## src/rtl/rom_loader_pkg.sv

```systemverilog
// Shared Hack platform constants and the loader state encoding.
// The debug/LED block imports this package to decode the loader state.
package rom_loader_pkg;

  localparam int HACK_WORD_W     = 16;
  localparam int HACK_ROM_ADDR_W = 15;

  typedef enum logic [2:0] {
    ST_LEN_HI = 3'd0,
    ST_LEN_LO = 3'd1,
    ST_DAT_HI = 3'd2,
    ST_DAT_LO = 3'd3,
    ST_WRITE  = 3'd4,
    ST_DONE   = 3'd5
  } ld_state_t;

  function automatic logic accepts_bytes(input ld_state_t s);
    return (s == ST_LEN_HI) || (s == ST_LEN_LO) || (s == ST_DAT_HI) || (s == ST_DAT_LO);
  endfunction

endpackage

```

## src/rtl/rom_loader_if.sv

```systemverilog
// Byte stream from the UART receiver plus the ROM write port of the loader.
interface rom_loader_if
  import rom_loader_pkg::*;
#(
  parameter int ADDR_W = HACK_ROM_ADDR_W
);

  logic [7:0]             in_data;
  logic                   in_valid;
  logic                   in_ready;
  logic                   mem_we;
  logic [ADDR_W-1:0]      mem_addr;
  logic [HACK_WORD_W-1:0] mem_wdata;

  modport master (
    output in_data, in_valid,
    input  in_ready, mem_we, mem_addr, mem_wdata
  );

  modport slave (
    input  in_data, in_valid,
    output in_ready, mem_we, mem_addr, mem_wdata
  );

endinterface

```

## src/rtl/rom_loader.sv

```systemverilog
// Boot loader: packs a length-prefixed big-endian byte stream into ROM words
// and holds the Hack CPU in reset until the image is complete.
module rom_loader
  import rom_loader_pkg::*;
#(
  parameter int ADDR_W = HACK_ROM_ADDR_W
) (
  input  logic           i_clk,
  input  logic           i_reset_n,
  input  logic           i_load_req,
  rom_loader_if.slave    bus,
  output logic           o_cpu_reset,
  output logic           o_done,
  output logic           o_error
);

  localparam int CNT_W = ADDR_W + 1;

  ld_state_t              r_state;
  ld_state_t              w_state_nx;
  logic [7:0]             r_len_hi;
  logic [7:0]             r_word_hi;
  logic [15:0]            r_len;
  logic [CNT_W-1:0]       r_count;
  logic [CNT_W-1:0]       w_count_inc;
  logic                   r_error;
  logic                   r_mem_we;
  logic [ADDR_W-1:0]      r_mem_addr;
  logic [HACK_WORD_W-1:0] r_mem_wdata;
  logic                   r_in_ready;
  logic                   r_cpu_reset;
  logic                   r_done;
  logic                   w_accept;
  logic [15:0]            w_len;
  logic                   w_len_zero;
  logic                   w_len_big;
  logic                   w_last_word;

  assign w_accept    = bus.in_valid && r_in_ready;
  assign w_len       = {r_len_hi, bus.in_data};
  assign w_len_zero  = (w_len == 16'd0);
  // Compared in 32 bits so N == DEPTH is legal and N == DEPTH+1 is not.
  assign w_len_big   = (32'(w_len) > (32'd1 << ADDR_W));
  assign w_count_inc = r_count + CNT_W'(1);
  assign w_last_word = (32'(w_count_inc) == 32'(r_len));

  always_ff @(posedge i_clk or negedge i_reset_n) begin
    if (!i_reset_n) begin
      r_state <= ST_LEN_HI;
    end else begin
      r_state <= w_state_nx;
    end
  end

  always_comb begin
    w_state_nx = r_state;
    case (r_state)
      ST_LEN_HI: if (w_accept) w_state_nx = ST_LEN_LO; else w_state_nx = r_state;
      ST_LEN_LO: begin
        if (!w_accept)                    w_state_nx = r_state;
        else if (w_len_zero || w_len_big) w_state_nx = ST_DONE;
        else                              w_state_nx = ST_DAT_HI;
      end
      ST_DAT_HI: if (w_accept) w_state_nx = ST_DAT_LO; else w_state_nx = r_state;
      ST_DAT_LO: if (w_accept) w_state_nx = ST_WRITE;  else w_state_nx = r_state;
      ST_WRITE:  if (w_last_word) w_state_nx = ST_DONE; else w_state_nx = ST_DAT_HI;
      ST_DONE:   if (i_load_req) w_state_nx = ST_LEN_HI; else w_state_nx = r_state;
      default:   w_state_nx = ST_LEN_HI;
    endcase
  end

  always_ff @(posedge i_clk or negedge i_reset_n) begin
    if (!i_reset_n) begin
      r_len_hi  <= 8'd0;
      r_word_hi <= 8'd0;
      r_len     <= 16'd0;
      r_count   <= '0;
      r_error   <= 1'b0;
    end else begin
      case (r_state)
        ST_LEN_HI: if (w_accept) r_len_hi <= bus.in_data;
        ST_LEN_LO: begin
          if (w_accept) begin
            r_len   <= w_len;
            r_error <= w_len_big;
          end
        end
        ST_DAT_HI: if (w_accept) r_word_hi <= bus.in_data;
        ST_WRITE:  r_count <= w_count_inc;
        ST_DONE: begin
          if (i_load_req) begin
            r_count <= '0;
            r_error <= 1'b0;
          end
        end
        default: r_count <= r_count;
      endcase
    end
  end

  // Outputs are registered from the next state so they line up with r_state.
  always_ff @(posedge i_clk or negedge i_reset_n) begin
    if (!i_reset_n) begin
      r_mem_we    <= 1'b0;
      r_mem_addr  <= '0;
      r_mem_wdata <= '0;
      r_in_ready  <= 1'b1;
      r_cpu_reset <= 1'b1;
      r_done      <= 1'b0;
    end else begin
      r_mem_we    <= (r_state == ST_DAT_LO) && w_accept;
      if ((r_state == ST_DAT_LO) && w_accept) begin
        r_mem_addr  <= r_count[ADDR_W-1:0];
        r_mem_wdata <= {r_word_hi, bus.in_data};
      end
      r_in_ready  <= accepts_bytes(w_state_nx);
      r_cpu_reset <= (w_state_nx != ST_DONE);
      r_done      <= (w_state_nx == ST_DONE);
    end
  end

  assign bus.in_ready  = r_in_ready;
  assign bus.mem_we    = r_mem_we;
  assign bus.mem_addr  = r_mem_addr;
  assign bus.mem_wdata = r_mem_wdata;
  assign o_cpu_reset   = r_cpu_reset;
  assign o_done        = r_done;
  assign o_error       = r_error;

endmodule
```

## src/flat_wrapper.sv

```systemverilog
// flat-port wrapper written by rule: the top's interface ports become plain ports
module rom_loader_flat import rom_loader_pkg::*;
#(
  parameter int ADDR_W = HACK_ROM_ADDR_W
)
  (i_clk, i_reset_n, i_load_req, o_cpu_reset, o_done, o_error, bus_in_data, bus_in_valid, bus_in_ready, bus_mem_we, bus_mem_addr, bus_mem_wdata);
  rom_loader_if #(.ADDR_W(ADDR_W)) bus_i ();
  input  logic i_clk;
  input  logic i_reset_n;
  input  logic i_load_req;
  output logic o_cpu_reset;
  output logic o_done;
  output logic o_error;
  input wire logic [$bits(bus_i.in_data)-1:0] bus_in_data;
  input wire logic [$bits(bus_i.in_valid)-1:0] bus_in_valid;
  output wire logic [$bits(bus_i.in_ready)-1:0] bus_in_ready;
  output wire logic [$bits(bus_i.mem_we)-1:0] bus_mem_we;
  output wire logic [$bits(bus_i.mem_addr)-1:0] bus_mem_addr;
  output wire logic [$bits(bus_i.mem_wdata)-1:0] bus_mem_wdata;
  assign bus_i.in_data = bus_in_data;
  assign bus_i.in_valid = bus_in_valid;
  assign bus_in_ready = bus_i.in_ready;
  assign bus_mem_we = bus_i.mem_we;
  assign bus_mem_addr = bus_i.mem_addr;
  assign bus_mem_wdata = bus_i.mem_wdata;
  rom_loader #(.ADDR_W(ADDR_W)) u_core (.i_clk(i_clk), .i_reset_n(i_reset_n), .i_load_req(i_load_req), .bus(bus_i), .o_cpu_reset(o_cpu_reset), .o_done(o_done), .o_error(o_error));
endmodule
```

## config.mk

```make
export PLATFORM = ihp-sg13g2
export DESIGN_NAME = rom_loader_flat
export DESIGN_NICKNAME = d
export VERILOG_FILES = /design/src/rtl/rom_loader_pkg.sv /design/src/rtl/rom_loader_if.sv /design/src/rtl/rom_loader.sv /design/src/flat_wrapper.sv
export SDC_FILE = /design/constraint.sdc
export NUM_CORES = 1
export LEC_CHECK = 0
export BUFFER_PORTS_ARGS = -buffer_cell sg13g2_buf_2
export CAP_MARGIN = 40
export CORE_MARGIN = 22
export CORE_UTILIZATION = 60
export DETAILED_ROUTE_END_ITERATION = 10
export PLACE_DENSITY = 0.84
export SLEW_MARGIN = 25
export SYNTH_ARGS = -nofsm -noshare
export SYNTH_HDL_FRONTEND = slang
export SYNTH_SLANG_ARGS = --single-unit
```

## constraint.sdc

```tcl
create_clock -name i_clk -period 3.45 [get_ports i_clk]
set_input_delay 0.345 -clock i_clk [delete_from_list [all_inputs] [get_ports i_clk]]
set_output_delay 0.345 -clock i_clk [all_outputs]
set_load 0.02 [all_outputs]
```

==> results of run 1 <==
[cells by family (layout without fill, tap and decap cells)]
| logic type | Yosys count | count (layout) | share of synthesized area |
|---|---|---|---|
| simple gates | 93 | 93 | 0.117 |
| buf+inv | 28 | 115 | 0.0329 |
| xor+xnor | 18 | 18 | 0.0356 |
| flops | 87 | 87 | 0.581 |
| compound gates | 58 | 58 | 0.0749 |
| mux | 64 | 64 | 0.159 |
[registers in the layout (all words and copies together) (netlist names)]
register              cells
u_core.bus.in_ready       1
u_core.o_error            1
u_core.r_word_hi          8
u_core.o_cpu_reset        1
u_core.r_count           16
u_core.bus.mem_wdata     16
u_core.r_state            3
u_core.r_len             16
u_core.o_done             1
u_core.r_len_hi           8
u_core.bus.mem_we         1
u_core.bus.mem_addr      15
[metal layers]
metal / part of all wire / global-route usage / up-vias
Metal5: 0 / 0 / -
Metal1: - / - / 1462
Metal4: 0.031 / 0.00155 / 0
Metal2: 0.52 / 0.175 / 1208
Metal3: 0.45 / 0.110 / 64
[worst max path at each step]
stage / to / slack (ps) / depth (start not counted)
CTS: u_core.o_done$_DFF_PN0_ / 1690 / 6
global placement: u_core.bus.mem_wdata[5]$_DFFE_PN0P_ / 1700 / 7
global route: u_core.o_done$_DFF_PN0_ / 1520 / 6
finish: u_core.r_state[0]$_DFF_PN0_ / 1670 / 6
detailed placement: u_core.bus.mem_wdata[4]$_DFFE_PN0P_ / 1600 / 7
floorplan: u_core.o_cpu_reset$_DFF_PN1_ / 2000 / 7
[synthesized netlist by cell type (all sizes together)]
cell / n
a21o: 5
a21oi: 12
a22oi: 3
and2: 9
and3: 1
and4: 1
buf: 17
dfrbpq: 87
inv: 11
mux2: 64
nand2: 22
nand2b: 4
nand3: 11
nand3b: 2
nand4: 4
nor2: 12
nor2b: 9
nor3: 4
nor4: 10
o21ai: 38
or2: 2
or3: 1
or4: 1
xnor2: 11
xor2: 7
[power by group]
| part | switching [mW] | internal, mW |
|---|---|---|
| clock network | 0.248 | 0.357 |
| registers | 0.229 | 2.00 |
| logic | 0.488 | 0.538 |
[metrics by stage]
step | cells | area [um^2]
final | 435 | 8250
after CTS | 435 | 8250
after global routing | 435 | 8250
after global placement | 409 | 7810
after detailed placement | 409 | 7810
after floorplan | 348 | 7340
[cell type report]
cell class | instances | area share
multi-input cells | 233 | 0.343
inverters | 11 | 0.00726
clock buffers | 17 | 0.0475
clock inverters | 9 | 0.00594
flip-flops and latches | 87 | 0.517
repair buffers | 78 | 0.0790
==> impl_metrics.json, run 1 <==
{
  "yosys-top-cells-area": "dfrbpq_1, mux2_1, o21ai_1",
  "drv_fanout": 1,
  "worst_pin_slew_ps": 376,
  "ir_worst_vdd_mv": 4.50,
  "multi_input_area_um2": 2830,
  "period_minus_slack_ps": 1780,
  "first_pass_iters": 4,
  "htree_levels": 4,
  "clk_path_buf_depth": 2,
  "cpPeakStageDelay_ps": 390,
  "io_buffers": 47,
  "critPathBufInv": 0,
  "final_util": 0.681,
  "coreArea_um2": 12100,
  "finalSetupTns_ps": 0,
  "powerDensity_nw_per_um2": 468,
  "gp_congestion": 0.512,
  "cpLargestDelayFamily": "simple AND/OR/NAND/NOR gates",
  "seq_area_frac_synth": 0.581,
  "cap_viol_max_count": 0,
  "initial_core_util": 0.606,
  "ioPinCount": 48,
  "whs_ps": 208,
  "power.static_leakage_nw": 297,
  "drive_gt1_frac": 0.159,
  "most-common-layout-cells": "dfrbpq_1, mux2_1, buf_2, o21ai_1, buf_1",
  "die_w_um": 155,
  "wl_metal2_um": 6040,
  "cp.arrival_ps": 1980,
  "syn-cell-area_um2": 7340,
  "nets": 440,
  "cts_root_buf": "buf_4",
  "viasPerCell": 6.29,
  "hold_path_class": "input pin to asynchronous set/reset pin",
  "cpMaxStageDelayCell": "nor4_1",
  "endpoint_kind": "register",
  "r2r_end": "u_core.r_state[0]$_DFF_PN0_",
  "crit_type": "register to register",
  "yosys.area.top_type": "dfrbpq_1",
  "clkSinkCount": 87,
  "wl_per_cell_um": 26.9,
  "rsz0062_at_grt": "no",
  "cts.repair.resized": 0,
  "clkTransAtPathRegs_ps": 30,
  "drc": 0,
  "regArea_um2": 4260,
  "hold_viol": 0,
  "fp-row-count": 29,
  "setup_viol": 0,
  "r2r_slack_ps": 1670,
  "track_usage": 0.0695,
  "synth_top_area_share": 0.581,
  "wl_metal3_um": 5300,
  "insertion_delay_ps": 330,
  "slew_violations": 0,
  "antenna_left": 0,
  "path_common_cell": "nor4_1",
  "rr_worst_depth": 6,
  "post_cts.repair.setup_buffers": 0,
  "layout_setup_ws_ps": 1670,
  "postSynthCellCount": 348,
  "synth_cell_type_count": 33,
  "ctsHoldBuffers": 0,
  "drtIter0Drc": 119,
  "die-area_um2": 23900,
  "final_common_cell": "dfrbpq_1",
  "routed_wl_um": 11700,
  "num_tap_cells": 0,
  "p_total_mw": 3.86,
  "slew_headroom": 0.850,
  "critPathRequiredTime_ps": 3650,
  "hpwl_um": 9110,
  "yosys_warnings": 1,
  "synth_fp_nets": 360,
  "startpoint_type": "register",
  "fin_skew_ps": 3.11,
  "fmax_mhz": 562,
  "violations": "max-fanout violations",
  "n_fill_cell": 544,
  "crit_chain": "nand4_1 > nor4_1 > xnor2_1 > nor4_1 > nand2_2 > o21ai_1",
  "syn_to_final_growth_pct": 12.4,
  "wl_metal4_um": 360,
  "die_h_um": 155,
  "diodes": 0,
  "period_share": 0.515,
  "antenna_found_initial": 0,
  "place_ws_ps": 1600,
  "startpoint": "u_core.r_count[7]$_DFFE_PN0P_",
  "syn_avg_cell_area_um2": 21.1,
  "vias": 2734,
  "worstPathMaxFanout": 6,
  "status": "finished, violations left",
  "overflow": 0,
  "grt_pass1_vias": 2850,
  "cts_tree": "built",
  "grt_pass1_wl_um": 18600,
  "regToRegStartpoint": "u_core.r_count[7]$_DFFE_PN0P_",
  "synth_seq_cells": 87,
  "cts_buffers": 17,
  "grt_start_max_net_pins": 17
}
(Power assumes the default switching activity.)
==> run 2: changes to the inputs <==
CORE_UTILIZATION = 52   (was 60)
PLACE_DENSITY = 0.77   (was 0.84)
clock period = 1.6 ns   (was 3.45 ns; I/O delays follow)
==> run 2 against run 1 <==
  * The flow still finishes with violations (max-fanout violations)
  * Setup slack got worse by 1600 ps
  * Clock power up 120%
  * Critical path depth is 1 higher
  * Flip-flop and latch count did not move
  * Clock skew rose by 1.6 ps
  * Clock-buffer cell count did not move
  * Non-clock buffer count up 18
  * Largest power group unchanged
==> impl_metrics.json, run 2 (synthesis gave the netlist of run 1 again) <==
{
  "status": "finished, violations left",
  "violations": "max-fanout violations",
  "die_h_um": 163,
  "cts_tree": "built",
  "crit_type": "register to register",
  "worst_hold_startpoint": "bus_in_data[4]",
  "grt_start_max_net_pins": 17,
  "die-area_um2": 26500,
  "startpoint_type": "register",
  "viasPerCell": 6.25,
  "period_share": 0.932,
  "track_usage": 0.0666,
  "htree_levels": 4,
  "rr_worst_depth": 7,
  "finalSetupTns_ps": 0,
  "diodes": 0,
  "worst_pin_slew_ps": 391,
  "drive_gt1_frac": 0.166,
  "cts_root_buf": "buf_4",
  "comb_power_share": 0.275,
  "hpwl_um": 9580,
  "syn_to_final_growth_pct": 14.7,
  "endpoint_kind": "register",
  "first_pass_iters": 4,
  "ir_worst_vdd_mv": 24.2,
  "antenna_found_initial": 0,
  "final_common_cell": "dfrbpq_1",
  "slew_violations": 0,
  "setup_viol": 0,
  "hold_path_class": "input pin to register",
  "overflow": 0,
  "regToRegStartpoint": "u_core.r_count[0]$_DFFE_PN0P_",
  "r2r_slack_ps": 110,
  "nets": 458,
  "whs_ps": 47.2,
  "clkTransAtPathRegs_ps": 30,
  "vias": 2829,
  "seqPwrFrac": 0.568,
  "sw_frac_of_total": 0.252,
  "io_buffers": 47,
  "worstPathMaxFanout": 8,
  "power.static_leakage_nw": 399,
  "drtIter0Drc": 123,
  "grt_pass1_wl_um": 19700,
  "ioPinCount": 48,
  "slew_headroom": 0.844,
  "n_fill_cell": 679,
  "r2r_end": "u_core.o_done$_DFF_PN0_",
  "critPathRequiredTime_ps": 1800,
  "cts_buffers": 17,
  "drv_fanout": 1,
  "routed_wl_um": 12300,
  "holdPathEnd": "u_core.r_word_hi[4]$_DFFE_PN0P_",
  "ctsHoldBuffers": 0,
  "grt_pass1_vias": 3051,
  "fp-row-count": 31,
  "clkSinkCount": 87,
  "wl_per_cell_um": 27.1,
  "insertion_delay_ps": 340,
  "antenna_left": 0,
  "period_minus_slack_ps": 1490,
  "p_int_mw": 6.26,
  "p_clk_frac": 0.157,
  "power.switching_mw": 2.11,
  "initial_core_util": 0.528,
  "die_w_um": 163,
  "gp_congestion": 0.506,
  "hold_viol": 0,
  "powerDensity_nw_per_um2": 995,
  "cp.arrival_ps": 1700,
  "clk_path_buf_depth": 2,
  "fmax_mhz": 670,
  "drc": 0,
  "p_total_mw": 8.37,
  "num_tap_cells": 0,
  "most-common-layout-cells": "dfrbpq_1, mux2_1, buf_2, buf_1, o21ai_1",
  "fin_skew_ps": 4.75,
  "coreArea_um2": 13900,
  "holdPathStages": 2,
  "cap_viol_max_count": 0
}
==> run 2: final cells by class <==
cell class                      count  area [um^2]  share of cell area
Sequential cell                    87         4260               0.507
Multi-Input combinational cell    233         2850               0.339
Timing Repair Buffer               96          795              0.0945
Clock buffer                       17          392              0.0466
Inverter                           11         59.9             0.00712
Clock inverter                      9         49.0             0.00582
==> run 2: stage by stage <==
step           instance area [um^2]  setup slack, ps  std cells   util
2_1_floorplan                  7340              151        348      -
3_3_place_gp                   7930             68.4        425  0.571
3_5_place_dp                   7930             14.7        425  0.571
4_1_cts                        8370             37.7        451  0.602
5_1_grt                        8410            -10.7        453  0.605
6_report                       8410              108        453  0.605
==> run 2: what timing repair did <==
| item | in CTS | in global routing |
|---|---|---|
| endpoints found under the setup margin | 2 | 6 |
| resized for setup | 1 | 3 |
| hold endpoints to repair | 0 | 0 |
| pin swaps | 0 | 1 |
| setup buffers | 0 | 2 |
==> run 2: critical path: stages, from the launching register on <==
cell and delay (ps):
dfrbpq_1 220, nand4_1 190, buf_4 150, nor2_2 110
nand3_1 170, mux2_1 170, or4_1 250, o21ai_1 110
==> run 2: power by group through the flow <==
stage          clock, mW  combinational [mW]  sequential, mW
2_1_floorplan          0                1.51            4.86
3_3_place_gp           0                2.26            4.78
3_5_place_dp           0                2.30            4.79
4_1_cts             1.34                2.30            4.77
5_1_grt             1.43                2.51            4.85
6_report            1.31                2.30            4.76
==> run 2: worst max-delay path by stage <==
stage | end | from | slack (ps)
2_1_floorplan | u_core.o_cpu_reset$_DFF_PN1_ | u_core.r_count[5]$_DFFE_PN0P_ | 150
3_3_place_gp | u_core.o_done$_DFF_PN0_ | u_core.r_count[3]$_DFFE_PN0P_ | 70
3_5_place_dp | u_core.o_done$_DFF_PN0_ | u_core.r_count[3]$_DFFE_PN0P_ | 10
4_1_cts | u_core.o_done$_DFF_PN0_ | u_core.r_count[3]$_DFFE_PN0P_ | 40
5_1_grt | u_core.bus.in_ready$_DFF_PN1_ | u_core.r_count[3]$_DFFE_PN0P_ | -10
6_report | u_core.o_done$_DFF_PN0_ | u_core.r_count[0]$_DFFE_PN0P_ | 110
==> run 2: per-layer routing <==
layer	wire length, um	track usage	vias to the layer above
Metal2	6350	0.160	1306
Metal5	0	0	-
Metal1	-	-	1492
Metal4	131	0	0
Metal3	5780	0.112	31
==> run 3: changes to the inputs <==
CORE_UTILIZATION = 53   (was 52)
CTS_BUF_LIST = sg13g2_buf_8   (was unset)
CTS_CLUSTER_DIAMETER = 150   (was unset)
PLACE_DENSITY = 0.79   (was 0.77)
==> run 3 against run 2 <==
  * The flow still finishes with violations (max-fanout violations)
  * Final area increased by 0.24%
  * Via count is 1.2% higher
  * Setup slack worse by 18 ps
  * Sequential share of layout area is 0.12 points lower
  * Register-to-register slack lost 20 ps
  * Worst hold slack gained 120 ps
  * First-iteration DRC count is 59% higher
  * Clock-buffer cell count is the same
  * Routed wire length is 0.24% higher
  * Power up 0.30%
  * Die area fell by 1.4%
  * Fmax fell by 1.2%
  * Critical path type unchanged
  * Highest routed layer unchanged
==> impl_metrics.json, run 3 (synthesis gave the netlist of run 1 again) <==
{
  "status": "finished, violations left",
  "violations": "max-fanout violations",
  "clk_path_buf_depth": 2,
  "grtUsagemetal2": 0.164,
  "layout_setup_ws_ps": 89.7,
  "track_usage": 0.0669,
  "r2r_end": "u_core.o_cpu_reset$_DFF_PN1_",
  "postLayoutCellArea_um2": 8430,
  "grt_use_metal4": 0.00210,
  "drc": 0,
  "power.switching_mw": 2.11,
  "finalSetupTns_ps": 0,
  "fmax_mhz": 662,
  "crit_chain": "nand4_1 > buf_2 > nor2_2 > nand3_1 > mux2_1 > or4_1 > o21ai_1",
  "clkSinkCount": 87,
  "die-area_um2": 26100,
  "nets": 461,
  "p_clk_frac": 0.158,
  "syn_to_final_growth_pct": 14.9,
  "drv_fanout": 1,
  "powerDensity_nw_per_um2": 996,
  "overflow": 0,
  "vias": 2863,
  "ioPinCount": 48,
  "first_pass_iters": 4,
  "dpl-instance-area_um2": 7950,
  "antenna_left": 0,
  "clkTransAtPathRegs_ps": 30,
  "cap_viol_max_count": 0,
  "grt_pass1_wl_um": 19600,
  "regArea_um2": 4260,
  "cp.arrival_ps": 1600,
  "startpoint_type": "register",
  "grt_pass1_vias": 3004,
  "n_fill_cell": 639,
  "cpMaxStageDelayCell": "or4_1",
  "ir_worst_vdd_mv": 7.91,
  "fin_skew_ps": 6.54,
  "multi_input_area_um2": 2850,
  "holdPathStages": 2,
  "fp-row-count": 30,
  "routed_wl_um": 12300,
  "seqPwrFrac": 0.565,
  "cts_tree": "built",
  "setup_viol": 0,
  "worstPathMaxFanout": 8,
  "startpoint": "u_core.r_count[3]$_DFFE_PN0P_",
  "comb_power_share": 0.276,
  "r2r_slack_ps": 90,
  "regToRegStartpoint": "u_core.r_count[3]$_DFFE_PN0P_",
  "endpoint_kind": "register",
  "final_common_cell": "dfrbpq_1",
  "hold_path_class": "input pin to register",
  "wl_per_cell_um": 27.0,
  "period_minus_slack_ps": 1510,
  "viasPerCell": 6.28,
  "cpPeakStageDelay_ps": 260,
  "htree_levels": 4,
  "place_ws_ps": 29.6,
  "hold_viol": 0,
  "drive_gt1_frac": 0.162,
  "final_util": 0.635,
  "initial_core_util": 0.552,
  "critPathCapture": "u_core.o_cpu_reset$_DFF_PN1_",
  "worst_pin_slew_ps": 404,
  "critPathRequiredTime_ps": 1690,
  "cts_buffers": 17,
  "num_tap_cells": 0,
  "coreArea_um2": 13300,
  "most-common-layout-cells": "dfrbpq_1, mux2_1, buf_2, buf_1, o21ai_1",
  "die_w_um": 162,
  "insertion_delay_ps": 230,
  "p_int_mw": 6.29,
  "diodes": 0,
  "cts_root_buf": "buf_8",
  "antenna_found_initial": 0,
  "slew_violations": 0,
  "sw_frac_of_total": 0.251,
  "crit_type": "register to register",
  "power.static_leakage_nw": 357,
  "slew_headroom": 0.839,
  "top_usage_layer": "Metal2",
  "rr_worst_depth": 7,
  "period_share": 0.944,
  "grt_start_max_net_pins": 17,
  "globalRoutemetal3Util": 0.108,
  "die_h_um": 162,
  "hpwl_um": 9460,
  "gp_congestion": 0.512,
  "io_buffers": 47,
  "drtIter0Drc": 196
}
-- run 3: changes by cell type in the layout (fill, tap and decap cells not counted), sizes merged --
| cell | before | now |
|---|---|---|
| buf | 113 | 116 |
-- run 3: critical path: cells and delay by family, from the launching register on --
kind / cells / cell delay (ps)
AOI/OAI and AO/OA: 1 / 120
DFF: 1 / 190
muxes: 1 / 170
and+or+nand+nor: 4 / 730
buffers and inverters: 1 / 180
-- run 3: power groups by stage --
stage	combinational, mW	sequential, mW	clock (mW)
after floorplan	1.51	4.86	0
after global routing	2.53	4.85	1.43
after detailed placement	2.32	4.78	0
after global placement	2.26	4.76	0
final	2.32	4.74	1.33
after CTS	2.32	4.76	1.36
-- run 3: area by class of cell --
class,instances,share of cell area
sequential,87,0.505
multi-input combinational,233,0.338
clock buffer,17,0.0476
clock inverter,9,0.00581
inverter,11,0.00710
timing repair buffer,99,0.0960
-- run 3: how the worst min path moves through the flow --
stage	start	endpoint	slack, ps
2_1_floorplan	i_reset_n	u_core.bus.in_ready$_DFF_PN1_	260
3_3_place_gp	u_core.bus.mem_addr[3]$_DFFE_PN0P_	u_core.bus.mem_addr[3]$_DFFE_PN0P_	270
3_5_place_dp	u_core.bus.mem_addr[4]$_DFFE_PN0P_	u_core.bus.mem_addr[4]$_DFFE_PN0P_	270
4_1_cts	bus_in_data[6]	u_core.bus.mem_wdata[6]$_DFFE_PN0P_	150
5_1_grt	bus_in_data[2]	u_core.r_word_hi[2]$_DFFE_PN0P_	150
6_report	bus_in_data[3]	u_core.r_len_hi[3]$_DFFE_PN0P_	160
-- run 3: through the flow --
step	hold slack (ps)	power, mW	std cells
final	163	8.40	456
after global routing	148	8.81	456
after CTS	149	8.45	454
after detailed placement	275	7.10	428
after global placement	271	7.02	428
after floorplan	257	6.37	348
-- run 3: repair_timing --
| action | 4_1_cts | 5_1_grt |
|---|---|---|
| setup endpoints to repair | 0 | 6 |
| resized for setup | 0 | 3 |
| setup buffers | 0 | 2 |
| hold buffers | 0 | 0 |
-- run 3: routing by layer --
layer	share of wire	wire [um]
Metal5	0	0
Metal4	0.042	516
Metal3	0.45	5570
Metal2	0.51	6210
